`src/rtl/line_serializer_if.sv`:
```
// Handshake and array-port bundle for line_serializer: request in, port-B read, word stream out.
// The master modport is the serializer's view; slave is the surrounding parent/consumer.
interface line_serializer_if #(
  parameter int DATA_WIDTH  = 256,
  parameter int INDEX_WIDTH = 9,
  parameter int WORD_BITS   = 3
);
  localparam int SW = DATA_WIDTH >> WORD_BITS;

  logic                   req_valid;
  logic                   req_ready;
  logic [INDEX_WIDTH-1:0] req_index;
  logic [WORD_BITS-1:0]   req_word;

  logic                   rd_en;
  logic [INDEX_WIDTH-1:0] rd_addr;
  logic [DATA_WIDTH-1:0]  rd_data;

  logic                   out_valid;
  logic                   out_ready;
  logic [SW-1:0]          out_data;
  logic [WORD_BITS-1:0]   out_word;
  logic                   out_last;

  modport master (
    input  req_valid, req_index, req_word, rd_data, out_ready,
    output req_ready, rd_en, rd_addr, out_valid, out_data, out_word, out_last
  );

  modport slave (
    output req_valid, req_index, req_word, rd_data, out_ready,
    input  req_ready, rd_en, rd_addr, out_valid, out_data, out_word, out_last
  );
endinterface

```
`src/rtl/line_serializer.sv`:
```
// Reads a full cache line through the array's port B and streams it out one word per
// handshake in wrap-around order, starting from the requested critical word.
module line_serializer #(
  parameter int DATA_WIDTH  = 256,
  parameter int INDEX_WIDTH = 9,
  parameter int WORD_BITS   = 3
) (
  input  logic             clk,
  input  logic             rst_n,
  line_serializer_if.master bus
);
  localparam int WORDS = 2 ** WORD_BITS;
  localparam int SW    = DATA_WIDTH / WORDS;
  localparam logic [WORD_BITS:0] LAST_COUNT = (WORD_BITS + 1)'(WORDS - 1);

  typedef enum logic [1:0] {
    IDLE,
    READ,
    CAPT,
    SEND
  } state_t;

  state_t                    state;
  state_t                    state_next;
  logic [INDEX_WIDTH-1:0]    idx;
  logic [WORD_BITS-1:0]      start;
  logic [WORD_BITS-1:0]      ptr;
  logic [WORD_BITS:0]        count;
  logic [WORDS-1:0][SW-1:0]  line_buf;
  logic                      last;

  assign last = (state == SEND) && (count == LAST_COUNT);

  always_ff @(posedge clk or negedge rst_n) begin
    if (!rst_n) begin
      state <= IDLE;
    end else begin
      state <= state_next;
    end
  end

  always_comb begin
    // NOTE: every output of this block gets a default first, so no path can infer a latch.
    state_next    = state;
    bus.req_ready = 1'b0;
    bus.rd_en     = 1'b0;
    bus.out_valid = 1'b0;
    case (state)
      IDLE: begin
        bus.req_ready = 1'b1;
        if (bus.req_valid) state_next = READ;
      end
      READ: begin
        bus.rd_en  = 1'b1;
        state_next = CAPT;
      end
      CAPT: state_next = SEND;
      SEND: begin
        bus.out_valid = 1'b1;
        if (bus.out_ready && last) state_next = IDLE;
      end
      default: state_next = IDLE;
    endcase
  end

  // Datapath registers; the buffer only ever loads in CAPT, so later array writes cannot leak in.
  always_ff @(posedge clk or negedge rst_n) begin
    if (!rst_n) begin
      idx      <= '0;
      start    <= '0;
      ptr      <= '0;
      count    <= '0;
      // NOTE: the line buffer is reset too, because out_data must read as zero straight out of reset.
      line_buf <= '0;
    end else begin
      case (state)
        IDLE: begin
          if (bus.req_valid) begin
            idx   <= bus.req_index;
            start <= bus.req_word;
            ptr   <= bus.req_word;
            count <= '0;
          end
        end
        CAPT: begin
          line_buf <= bus.rd_data;
          count    <= '0;
        end
        SEND: begin
          if (bus.out_ready) begin
            ptr   <= ptr + 1'b1;
            count <= count + 1'b1;
          end
        end
        default: ;
      endcase
    end
  end

  assign bus.rd_addr  = idx;
  assign bus.out_word = ptr;
  assign bus.out_data = line_buf[ptr];
  assign bus.out_last = last;

  // ptr always sits exactly count words past the critical word.
  assert property (@(posedge clk) disable iff (!rst_n)
    (state == SEND) |-> (ptr == start + count[WORD_BITS-1:0]));

endmodule

```
`src/flat_wrapper.sv`:
```
// flat-port wrapper written by rule: the top's interface ports become plain ports
module line_serializer_flat 
#(
  parameter int DATA_WIDTH  = 256,
  parameter int INDEX_WIDTH = 9,
  parameter int WORD_BITS   = 3
)
  (clk, rst_n, bus_req_valid, bus_req_index, bus_req_word, bus_rd_data, bus_out_ready, bus_req_ready, bus_rd_en, bus_rd_addr, bus_out_valid, bus_out_data, bus_out_word, bus_out_last);
  line_serializer_if #(.DATA_WIDTH(DATA_WIDTH), .INDEX_WIDTH(INDEX_WIDTH), .WORD_BITS(WORD_BITS)) bus_i ();
  input  logic clk;
  input  logic rst_n;
  input wire logic [$bits(bus_i.req_valid)-1:0] bus_req_valid;
  input wire logic [$bits(bus_i.req_index)-1:0] bus_req_index;
  input wire logic [$bits(bus_i.req_word)-1:0] bus_req_word;
  input wire logic [$bits(bus_i.rd_data)-1:0] bus_rd_data;
  input wire logic [$bits(bus_i.out_ready)-1:0] bus_out_ready;
  output wire logic [$bits(bus_i.req_ready)-1:0] bus_req_ready;
  output wire logic [$bits(bus_i.rd_en)-1:0] bus_rd_en;
  output wire logic [$bits(bus_i.rd_addr)-1:0] bus_rd_addr;
  output wire logic [$bits(bus_i.out_valid)-1:0] bus_out_valid;
  output wire logic [$bits(bus_i.out_data)-1:0] bus_out_data;
  output wire logic [$bits(bus_i.out_word)-1:0] bus_out_word;
  output wire logic [$bits(bus_i.out_last)-1:0] bus_out_last;
  assign bus_i.req_valid = bus_req_valid;
  assign bus_i.req_index = bus_req_index;
  assign bus_i.req_word = bus_req_word;
  assign bus_i.rd_data = bus_rd_data;
  assign bus_i.out_ready = bus_out_ready;
  assign bus_req_ready = bus_i.req_ready;
  assign bus_rd_en = bus_i.rd_en;
  assign bus_rd_addr = bus_i.rd_addr;
  assign bus_out_valid = bus_i.out_valid;
  assign bus_out_data = bus_i.out_data;
  assign bus_out_word = bus_i.out_word;
  assign bus_out_last = bus_i.out_last;
  line_serializer #(.DATA_WIDTH(DATA_WIDTH), .INDEX_WIDTH(INDEX_WIDTH), .WORD_BITS(WORD_BITS)) u_core (.clk(clk), .rst_n(rst_n), .bus(bus_i));
endmodule
```
`config.mk`:
```
export PLATFORM = asap7
export DESIGN_NAME = line_serializer_flat
export DESIGN_NICKNAME = d
export VERILOG_FILES = /design/src/rtl/line_serializer_if.sv /design/src/rtl/line_serializer.sv /design/src/flat_wrapper.sv
export SDC_FILE = /design/constraint.sdc
export NUM_CORES = 1
export LEC_CHECK = 0
export BUFFER_PORTS_ARGS = -buffer_cell BUFx2_ASAP7_75t_R
export CAP_MARGIN = 30
export CORE_AREA = 1 1 23.6 17.1
export CORNER = BC
export CTS_BUF_LIST = BUFx8_ASAP7_75t_R
export DETAILED_ROUTE_END_ITERATION = 16
export DIE_AREA = 0 0 24.6 18.1
export PLACE_DENSITY = 0.83
export SLEW_MARGIN = 10
export SYNTH_ARGS = -nofsm -noshare
export SYNTH_HDL_FRONTEND = slang
export SYNTH_SLANG_ARGS = --single-unit
export TNS_END_PERCENT = 50
```
`constraint.sdc`:
```
# times in ps, capacitances in fF
create_clock -name clk -period 320 [get_ports clk]
set_clock_uncertainty 20 [all_clocks]
set_input_delay 80 -clock clk [delete_from_list [all_inputs] [get_ports clk]]
set_output_delay 80 -clock clk [all_outputs]
set_load 3 [all_outputs]
```
---- After elaboration in Yosys (flattened, before gate mapping) ----
Cells that the tools add are included.
cells by class
  add/sub/neg operators ................... 2
  magnitude comparators ................... 1
  equal/unequal tests ..................... 7
  multiplexer cells ....................... 14
  reductions and logical operators ........ 9
operators with widths
  cell                 number
  $bmux 32 s3          1
  $mux 32              1
  $pmux 4 s3           1
  $mux 4               2
  $pmux 2 s4           1
  $mux 3               2
  $ne 2x2->1 const B   3
  $pmux 3 s2           1
  $reduce_and 3->1     2
  $add 4x1->4 const B  1
  $eq 2x2->1 const B   2
  $eq 4x3->1 const B   1
  $lt 3x4->1 const B   1
  $mux 2               2
  $reduce_and 2->1     2
  $add 3x1->3 const B  1
  $mux 1               3
  $reduce_bool 3->1    1
  $eq 2x1->1 const B   1
  $logic_and 1x1->1    2
  $logic_not 2->1      1
  $reduce_bool 2->1    1
storage, ports and cells
  flip-flop bits (word level) ............. 274
  input port bits ......................... 272
  output and inout port bits .............. 48
  word-level logic and storage cells ...... 45

---- Depth between registers and ports, before layout ----
Gate-level depths: netlist (run 1).
  depth after elaboration ................. 5
  depth in mapped cells ................... 7
  depth with buffers taken out ............ 4

---- Least setup slack after synthesis (run 1) ----
No wires, ideal clock.
  path type ............................... reg-to-output
  start ................................... register u_core.ptr[1], in the netlist u_core.bus.out_word[1]
  end ..................................... output port bus_out_data[21]
  arrival ................................. 171.3 ps
  required time ........................... 220.0 ps
  path slack .............................. 48.7 ps
  stages on the path, launching flop included .. 7
  path buffers ............................ 3
  path through ............................ DFFASRHQNx1 -> BUFx6f -> AND2x4 -> BUFx6f -> BUFx6f -> OA211x2 -> OR4x1
between the ends
  word-level cells in the longest chain between the ends .. 2
ends and longest elaborated chain
  element                        RTL line                RTL
  start: declaration             line_serializer.sv:27   logic [WORD_BITS-1:0] ptr;
  start signal: assignment       line_serializer.sv:81   ptr <= bus.req_word;
  start signal: assignment       line_serializer.sv:91   ptr <= ptr + 1'b1;
  $bmux 32 s3                    line_serializer.sv:102  assign bus.out_data = line_buf[ptr];
  $mux 32 (not written as such)  line_serializer.sv:102
  end: declaration               flat_wrapper.sv:21      output wire logic [$bits(bus_i.out_data)-1:0] bus_out_data;
No other way between the ends. The select of a mux whose other input is x is not followed.

---- Final worst setup path (run 1) ----
  start ................................... register u_core.ptr[0], in the netlist u_core.bus.out_word[0]
  end ..................................... output port bus_out_data[25]
Same word-level chain as after synthesis.

==> run summary, run 1 <==
sum of buffers and inverters on the critical path - 4
Worst-Skew Late Latency - 65 ps
worst hold path startpoint - bus_rd_data[8]
Die ar. - 445 µm²
number of max-cap violations - 0
number of cell rows - 59
result of the run - finished, violations left
first-iteration detailed-routing DRC count - 623
Crit Path Class - flop to output port
Worst path max stage delay - 42 ps
worst min-delay path category - input pin to flop
mapped cell area - 202 µm²
clock transition time at the flip-flop clock pins of the worst setup and hold paths - 12 ps
vias in the first global route - 14,400
total wire length - 5790 µm
delay-heaviest family, CP - buffers and inverters
placeable core region - 360 µm²
failing checks - negative setup slack
R2R Path Start - u_core.state[0]
number of pins with negative max-slew slack in the final report - 0
number of cells on the worst hold path - 2
Root Buffer Master - BUFx8
power per cell area - 28,300 nW/µm²
Min-Delay Endpoint - u_core.line_buf[8]
final weighted congestion in routability-driven placement - 0.602
Clock H-tree levels - 1
setup repair after global routing missed its margin - yes
Least-Margin Pin Slew - 181 ps
worst-case hold slack - 6.28 ps
Inserted Clock Buffers - 30
number of cells produced by synthesis - 1,409
routed length on M3 - 2410 µm
post-route ant nets - 0
ratio of cells with drive above 1 in the final layout - 0.303
total setup violations reported at the end of the flow - 32
total number of vias - 16,400
final core utilization - 0.700
data required time of the worst path - 220 ps
flop2flop setup slack - 53 ps
leakage power of the design - 129 nW
most common cell after layout, fill and taps aside - BUFx2
number of diodes added for antenna fixing - 0
post-detailed-placement half-perimeter wirelength - 3940 µm
Post-Layout Cell Count - 2,133
all-layer global routing usage - 0.152
FF-to-FF path depth - 4
# port buffers - 319
routed wire length per instance - 2.71 µm
Slowest cell on crit path - DFFASRHQNx1
time the final worst path needs with I/O delays and setup - 350 ps
critical path launch point type - flop
cells along the critical path - BUFx6f, BUFx4f, BUFx16f, OA211x2, OR4x1, BUFx3
Die Wd - 24.6 µm
TritonCTS clock tree - built
maximum number of pins on one net before global-route repair - 87
Final Hold Violating Endpoints - 0
worst vdd rail ir drop - 8890 µV
max frequency - 2860 MHz
sequential-to-total area share from yosys stat - 0.515
drt via density - 7.69
endpoint of the worst register-to-register path - u_core.line_buf[122]
Critical path origin - u_core.bus.out_word[0]
crit end category - output port
pre-CTS setup slack - 10.6 ps
sum of overflow across all layers after global routing - 0
Die Y - 18.1 µm
biggest fanout along the worst timing path - 38
Num Clock Sinks - 274
distinct cell type count of the synthesized netlist - 27
smallest setup slack after layout - -30.3 ps
Pre-antenna DRT Iters - 4
Area Overhead vs Synth - 24.9%
total of warnings raised by yosys - 1
Arr. time, crit path - 250 ps
routed wl M4 - 1200 µm
clock tree buffer depth - 3
Nets - 2,268
slew margin rel. - 0.434
Final Cycle Share - 1.09
number of top-level design ports - 320
commonest cells after routing, fill and taps aside - BUFx2 (288), AO21x1 (276), DFFASRHQNx1 (274), TIEHIx1 (274), INVx1 (149)
first-pass GRT wire length - 8380 µm
wl on M2 - 1910 µm
number of remaining DRC errors - 0
starting density of the core - 0.560
syn_area_per_cell - 0.143 µm²
number of synthesized register bits - 274
Post-Place Cells - 2,042
## worst max-delay path by stage
stage / depth (start not counted) / to / slack (ps)
after detailed placement: 4 / bus_out_data[25] / 11
final: 6 / bus_out_data[25] / -30
after floorplan: 6 / bus_out_data[21] / 49
after global routing: 6 / bus_out_data[25] / -37
after CTS: 7 / bus_out_data[26] / -26
after global placement: 4 / bus_out_data[25] / 13
## logic make-up after synthesis
kind of cell / Yosys count / share of synthesized area
simple gates: 449 / 0.199
other cells: 1 / 0.000217
flops: 274 / 0.515
compound gates: 421 / 0.203
buf+inv: 264 / 0.0818
## per-layer routing
layer  vias to the layer above  track usage  share of wire
M3                        1819        0.259           0.42
M6                           0            0        0.00017
M7                           -            0              0
M5                           2       0.0361          0.045
M4                         265       0.0829           0.21
M2                        8673        0.381           0.33
M1                        5643            -              -
## what timing repair did
item / CTS / global route
hold buffers: 0 / 1
setup buffers: 12 / 1
pin swaps: 51 / 11
cloned: 23 / 3
setup endpoints to repair: 32 / 32
endpoints found under the hold margin: 0 / 2
gates resized for setup: 84 / 7
## cell usage after synthesis (all sizes together)
master | count | area share
AO21 | 276 | 0.12
AO221 | 1 | 0.00072
DFFASRHQN | 274 | 0.52
NOR2 | 130 | 0.057
BUF | 117 | 0.049
INV | 147 | 0.033
OA211 | 128 | 0.074
TIEHI | 1 | 0.00022
NAND2 | 132 | 0.058
OR2 | 1 | 0.00043
AND4 | 3 | 0.0015
OR4 | 29 | 0.015
AND3 | 133 | 0.058
OA21 | 11 | 0.0056
OAI21 | 1 | 0.00058
AOI21 | 2 | 0.0012
OR3 | 4 | 0.0017
OAI22 | 2 | 0.0014
AND2 | 17 | 0.0085
## where the power goes
| part | internal [mW] | total [mW] | leakage, nW | switching (mW) |
|---|---|---|---|---|
| clock | 0.595 | 1.05 | 6.59 | 0.457 |
| sequential | 1.98 | 2.34 | 30.6 | 0.355 |
| combinational | 1.90 | 3.74 | 92.2 | 1.84 |
## sequential cells by signal (all words and copies together) (netlist names)
name,cells
u_core.bus.rd_addr,9
u_core.line_buf,256
u_core.count,4
u_core.bus.out_word,3
u_core.state,2
## per-stage QoR
step	area, µm²	total power, mW	TNS (ps)
3_5_place_dp	236	5.56	0
2_1_floorplan	213	4.96	0
5_1_grt	252	7.31	-1078
3_3_place_gp	236	5.53	0
4_1_cts	251	7.04	-753
6_report	252	7.13	-851
## layout make-up
cell class | count | area [µm²]
timing repair buffer | 389 | 35.2
fill | 1868 | 108
multi-input combinational | 880 | 82.8
inverter | 147 | 6.65
sequential | 274 | 104
tap | 118 | 3.44
tie | 274 | 12.0
clock buffer | 42 | 7.35
clock inverter | 9 | 0.437
No activity file was read; power rests on OpenSTA's default activity.
==> inputs of run 2 (changes only) <==
--- a/config.mk
+++ b/config.mk
@@ -12,7 +12,7 @@
 export CTS_BUF_LIST = BUFx8_ASAP7_75t_R
 export DETAILED_ROUTE_END_ITERATION = 16
 export DIE_AREA = 0 0 24.6 18.1
-export PLACE_DENSITY = 0.83
+export PLACE_DENSITY = 0.87
 export SLEW_MARGIN = 10
 export SYNTH_ARGS = -nofsm -noshare
 export SYNTH_HDL_FRONTEND = slang
==> run 2 against run 1 <==
The run still ends with negative setup slack unresolved; die area did not move; sequential power barely moved; power fell by 2.7%; worst hold slack improved by 0.83 ps; first-iteration DRC count fell by 16%; global-route usage rose by 0.077 points; flip-flop and latch count did not move; critical path depth rose by 1; clock power fell by 6%; core utilization fell by 0.74 points; setup slack improved by 1.4 ps; critical path type unchanged.
==> run summary, run 2 (synthesis results as in run 1) <==
result of the run - finished, violations left
failing checks - negative setup slack
number of remaining DRC errors - 0
ratio of cells with drive above 1 in the final layout - 0.301
Top reg by flops - u_core.line_buf
placeable core region - 360 µm²
Area Overhead vs Synth - 23.6%
power per cell area - 27,800 nW/µm²
Root Buffer Master - BUFx8
data required time of the worst path - 220 ps
most common cell after layout, fill and taps aside - BUFx2
sum of buffers and inverters on the critical path - 4
TritonCTS clock tree - built
time the final worst path needs with I/O delays and setup - 349 ps
routed wl M4 - 1140 µm
most frequent cell on the critical path - BUFx6f
cells along the critical path - BUFx6f, BUFx6f, BUFx12f, NAND2x1, OA211x2, OR4x1, BUFx2
crit end category - output port
Arr. time, crit path - 249 ps
wl on M2 - 1880 µm
Nets - 2,261
vias in the first global route - 14,700
Crit Path Class - flop to output port
Die Y - 18.1 µm
Critical path origin - u_core.bus.out_word[0]
R2R Path Start - u_core.state[1]
Worst path max stage delay - 42 ps
setup repair after global routing missed its margin - yes
number of max-cap violations - 0
Slowest cell on crit path - DFFASRHQNx1
first-iteration detailed-routing DRC count - 521
clock transition time at the flip-flop clock pins of the worst setup and hold paths - 14 ps
max frequency - 2870 MHz
worst-case hold slack - 7.11 ps
post-route ant nets - 0
worst min-delay path category - input pin to flop
final weighted congestion in routability-driven placement - 0.620
biggest fanout along the worst timing path - 12
Filler cells - 1,780
Worst-Skew Late Latency - 64 ps
routed length on M3 - 2450 µm
flop2flop setup slack - 34 ps
leakage power of the design - 127 nW
starting density of the core - 0.560
total setup violations reported at the end of the flow - 32
Inserted Clock Buffers - 29
slew margin rel. - 0.312
# port buffers - 319
Die Wd - 24.6 µm
flip-flop count of the largest register after layout - 256
CP endpoint - bus_out_data[5]
commonest cells after routing, fill and taps aside - BUFx2 (300), AO21x1 (276), DFFASRHQNx1 (274), TIEHIx1 (274), INVx1 (151)
number of pins with negative max-slew slack in the final report - 0
number of diodes added for antenna fixing - 0
maximum number of pins on one net before global-route repair - 75
number of top-level design ports - 320
Final Cycle Share - 1.09
smallest setup slack after layout - -28.8 ps
number of cells on the worst hold path - 2
Least-Margin Pin Slew - 220 ps
delay-heaviest family, CP - buffers and inverters
Pre-antenna DRT Iters - 4
post-detailed-placement half-perimeter wirelength - 4010 µm
Clock H-tree levels - 1
Final Hold Violating Endpoints - 0
Die ar. - 445 µm²
Num Clock Sinks - 274
total number of vias - 16,400
clock tree buffer depth - 3
drt via density - 7.70
endpoint of the worst register-to-register path - u_core.line_buf[243]
total wire length - 5740 µm
routed wire length per instance - 2.69 µm
worst vdd rail ir drop - 8990 µV
number of cell rows - 59
Crit path depth - 7
all-layer global routing usage - 0.152
sum of overflow across all layers after global routing - 0
first-pass GRT wire length - 8470 µm
pre-CTS setup slack - 10.5 ps
FF-to-FF path depth - 4
critical path launch point type - flop
## run 2: cell types whose count changed in the layout (fill, tap and decap cells not counted), sizes merged
cell / previous run / this run
INV: 156 / 164
AND2: 24 / 21
BUF: 431 / 422
## run 2: per-layer routing
| metal | up-vias | part of all wire | GRT usage |
|---|---|---|---|
| M7 | - | 0 | 0 |
| M3 | 1784 | 0.43 | 0.271 |
| M4 | 290 | 0.20 | 0.0802 |
| M5 | 2 | 0.045 | 0.0359 |
| M1 | 5629 | - | - |
| M6 | 0 | 0.00017 | 0 |
| M2 | 8696 | 0.33 | 0.373 |
## run 2: area by class of cell
type	instances	area, µm²	share of cell area
timing repair buffer	386	33.6	0.135
tie	274	12.0	0.0481
tap	118	3.44	0.0138
inverter	147	6.60	0.0265
multi-input combinational	877	82.4	0.331
sequential	274	104	0.417
clock inverter	17	0.904	0.00363
clock buffer	36	6.30	0.0253
## run 2: per-stage QoR
stage                     utilization  instance area (µm²)  total power [mW]  instances  setup TNS, ps
after floorplan                     -                  213              4.96       1682              0
after global placement          0.654                  235              5.49       2043              0
after global routing            0.693                  249              7.11       2129          -1076
after detailed placement        0.654                  235              5.53       2043              0
after CTS                       0.692                  249              6.87       2127           -815
final                           0.693                  249              6.94       2129           -827
## run 2: worst min-delay path by stage
stage | startpoint | end | slack, ps
3_5_place_dp | u_core.count[3] | u_core.count[3] | 19
4_1_cts | bus_rd_data[222] | u_core.line_buf[222] | 5
2_1_floorplan | u_core.count[3] | u_core.count[3] | 17
3_3_place_gp | u_core.count[3] | u_core.count[3] | 18
6_report | bus_rd_data[82] | u_core.line_buf[82] | 7
5_1_grt | rst_n | u_core.line_buf[198] | 3
## run 2: repair_timing
action | CTS | global route
hold endpoints to repair | 1 | 0
pin swaps | 17 | 15
gates cloned | 21 | 0
hold buffers | 1 | 0
endpoints found under the setup margin | 32 | 32
setup buffers | 9 | 2
gates resized for setup | 79 | 3
## run 2: power by group
| part | switching (mW) | total (mW) | internal (mW) |
|---|---|---|---|
| sequential | 0.357 | 2.34 | 1.98 |
| combinational | 1.81 | 3.61 | 1.80 |
| clock | 0.465 | 0.985 | 0.520 |
==> inputs of run 3 (changes only) <==
--- a/config.mk
+++ b/config.mk
@@ -5,13 +5,14 @@
 export SDC_FILE = /design/constraint.sdc
 export NUM_CORES = 1
 export LEC_CHECK = 0
+export ABC_AREA = 1
 export BUFFER_PORTS_ARGS = -buffer_cell BUFx2_ASAP7_75t_R
 export CAP_MARGIN = 30
-export CORE_AREA = 1 1 23.6 17.1
+export CORE_AREA = 1 1 24.8 17.9
 export CORNER = BC
 export CTS_BUF_LIST = BUFx8_ASAP7_75t_R
 export DETAILED_ROUTE_END_ITERATION = 16
-export DIE_AREA = 0 0 24.6 18.1
+export DIE_AREA = 0 0 25.8 18.9
 export PLACE_DENSITY = 0.87
 export SLEW_MARGIN = 10
 export SYNTH_ARGS = -nofsm -noshare
==> run 3 against run 2 <==
The run still ends with negative setup slack unresolved; register-to-register slack gained 10 ps; worst hold slack worse by 0.39 ps; clock power shrank 2%; non-clock buffer count grew 6; setup slack improved by 3.9 ps; core utilization shrank 0.47 points; first-iteration DRC count down 3.1%; critical path type unchanged; global-route usage is 0.50 points lower; power is 8.7% higher; critical endpoint is now bus_out_data[21]; sequential power decreased by 3%; via count rose by 9.4%.
==> run summary, run 3 <==
clock tree buffer depth - 3
number of diodes added for antenna fixing - 0
placeable core region - 398 µm²
syn_area_per_cell - 0.133 µm²
worst min-delay path category - input pin to flop
Die Wd - 25.8 µm
routed wire length per instance - 2.54 µm
sum of overflow across all layers after global routing - 0
Top reg by flops - u_core.line_buf
worst vdd rail ir drop - 8890 µV
ratio of cells with drive above 1 in the final layout - 0.249
Crit Path Class - flop to output port
total wire length - 6110 µm
R2R Path Start - u_core.state[1]
Root Buffer Master - BUFx8
post-detailed-placement half-perimeter wirelength - 4520 µm
power per cell area - 27,500 nW/µm²
flip-flop count of the largest register after layout - 256
distinct cell type count of the synthesized netlist - 25
final weighted congestion in routability-driven placement - 0.617
result of the run - finished, violations left
first-pass GRT wire length - 9070 µm
most common cell in the netlist - NAND2x1
placed instance area - 260 µm²
post-route ant nets - 0
Die ar. - 488 µm²
number of max-cap violations - 0
Die Y - 18.9 µm
Least-Margin Pin Slew - 233 ps
Clock H-tree levels - 1
setup repair after global routing missed its margin - yes
leading post-synthesis cells by instance count - NAND2x1 (282), DFFASRHQNx1 (274), INVx1 (228)
Num Clock Sinks - 274
TritonCTS clock tree - built
number of top-level design ports - 320
Critical path origin - u_core.bus.out_word[0]
number of synthesized register bits - 274
post-route standard cell area excluding fillers - 274 µm²
number of cell rows - 62
Nets - 2,535
clock transition time at the flip-flop clock pins of the worst setup and hold paths - 13 ps
data required time of the worst path - 220 ps
vias in the first global route - 16,200
commonest cells after routing, fill and taps aside - BUFx2 (299), DFFASRHQNx1 (274), TIEHIx1 (274), NAND2x1 (266), INVx1 (241)
Post-Layout Cell Count - 2,410
number of cells produced by synthesis - 1,699
mapped cell area - 227 µm²
dominant cells by area after synthesis - DFFASRHQNx1 (46%), NAND2x1 (11%), AO21x1 (8.5%)
Area Overhead vs Synth - 20.8%
Worst-Skew Late Latency - 65 ps
proportion of synthesized flip-flops having asynchronous set or reset - 1.00
Final Hold Violating Endpoints - 0
max frequency - 2900 MHz
critical path launch point type - flop
number of pins with negative max-slew slack in the final report - 0
time the final worst path needs with I/O delays and setup - 345 ps
# port buffers - 319
worst hold path startpoint - bus_req_index[0]
leakage power of the design - 140 nW
Final Cycle Share - 1.08
sequential-to-total area share from yosys stat - 0.458
drt via density - 7.44
smallest setup slack after layout - -24.9 ps
first-iteration detailed-routing DRC count - 505
total number of vias - 17,900
failing checks - negative setup slack
total setup violations reported at the end of the flow - 32
Post-Place Cells - 2,333
Arr. time, crit path - 245 ps
dominant cell type by area after synthesis - DFFASRHQNx1
total of warnings raised by yosys - 1
pre-CTS setup slack - 20.9 ps
slew margin rel. - 0.272
crit end category - output port
biggest fanout along the worst timing path - 13
maximum number of pins on one net before global-route repair - 113
share of Yosys cell area claimed by the top area cell type - 0.458
all-layer global routing usage - 0.147
starting density of the core - 0.570
Pre-antenna DRT Iters - 7
most common cell after layout, fill and taps aside - BUFx2
number of remaining DRC errors - 0
predominant post-synthesis flop cell - DFFASRHQNx1
Inserted Clock Buffers - 29
[run 3: final cells by class]
cell class / count / area, µm²
Multi-Input combinational cell: 1061 / 102
Timing Repair Buffer: 392 / 35.4
Clock buffer: 35 / 6.12
Fill cell: 1871 / 124
Sequential cell: 274 / 104
Clock inverter: 19 / 0.919
Inverter: 231 / 10.3
Tie cell: 274 / 12.0
Tap cell: 124 / 3.62
[run 3: power breakdown]
part           switching [mW]  internal [mW]  total (mW)
clock network           0.463          0.506       0.970
logic                    2.47           1.83        4.30
registers               0.244           2.03        2.27
total                    3.17           4.37        7.54
[run 3: routing by layer]
| metal | part of all wire | global-route usage | routed length (µm) | up-vias |
|---|---|---|---|---|
| M4 | 0.17 | 0.0515 | 1050 | 269 |
| M7 | 0 | 0 | 0 | - |
| M5 | 0.049 | 0.0419 | 299 | 0 |
| M3 | 0.47 | 0.286 | 2870 | 1773 |
| M6 | 0 | 0 | 0 | 0 |
| M1 | - | - | - | 6301 |
| M2 | 0.31 | 0.348 | 1900 | 9592 |
[run 3: worst paths after layout]
check | to | slack (ps) | cells after the start
hold reg to reg | u_core.line_buf[122] | 28 | 2
setup reg to reg | u_core.line_buf[80] | 45 | 4
setup / recovery | bus_out_data[21] | -25 | 8
hold / removal | u_core.bus.rd_addr[0] | 7 | 2
max in group asynchronous | u_core.line_buf[196] | 136 | 3
min in group asynchronous | u_core.line_buf[82] | 8 | 2
[run 3: repair_timing]
action / 4_1_cts / 5_1_grt
gates cloned: 8 / 2
setup buffers: 11 / 1
hold buffers: 0 / 1
gates resized for setup: 72 / 22
endpoints found under the setup margin: 33 / 33
pin swaps: 10 / 14
hold endpoints to repair: 0 / 3
[run 3: logic make-up (layout without fill, tap and decap cells)]
family / after synthesis / count (layout) / share of synthesized area
AO/OA/AOI/OAI: 480 / 480 / 0.216
other: 1 / 274 / 0.000193
flip-flops: 274 / 274 / 0.458
buffers and inverters: 363 / 677 / 0.0991
XOR/XNOR: 2 / 2 / 0.00142
AND/OR/NAND/NOR: 579 / 579 / 0.225
[run 3: worst max-delay path: stages, from the launching register on]
cell and delay [ps]:
DFFASRHQNx1 43, BUFx6f 23, INVx8 13, BUFx6f 21, NAND2x1 9, AOI21x1 11, OAI21x1 15, NAND2x1 15
BUFx2 19
[run 3: per-stage QoR]
| stage | setup TNS (ps) | utilization | hold slack [ps] | power, mW |
|---|---|---|---|---|
| floorplan | 0 | - | 25.8 | 5.54 |
| global placement | 0 | 0.653 | 27.1 | 6.12 |
| detailed placement | 0 | 0.653 | 27.7 | 6.18 |
| CTS | -604 | 0.685 | 1.06 | 7.43 |
| global route | -979 | 0.688 | 3.76 | 7.74 |
| finish | -676 | 0.688 | 6.72 | 7.54 |
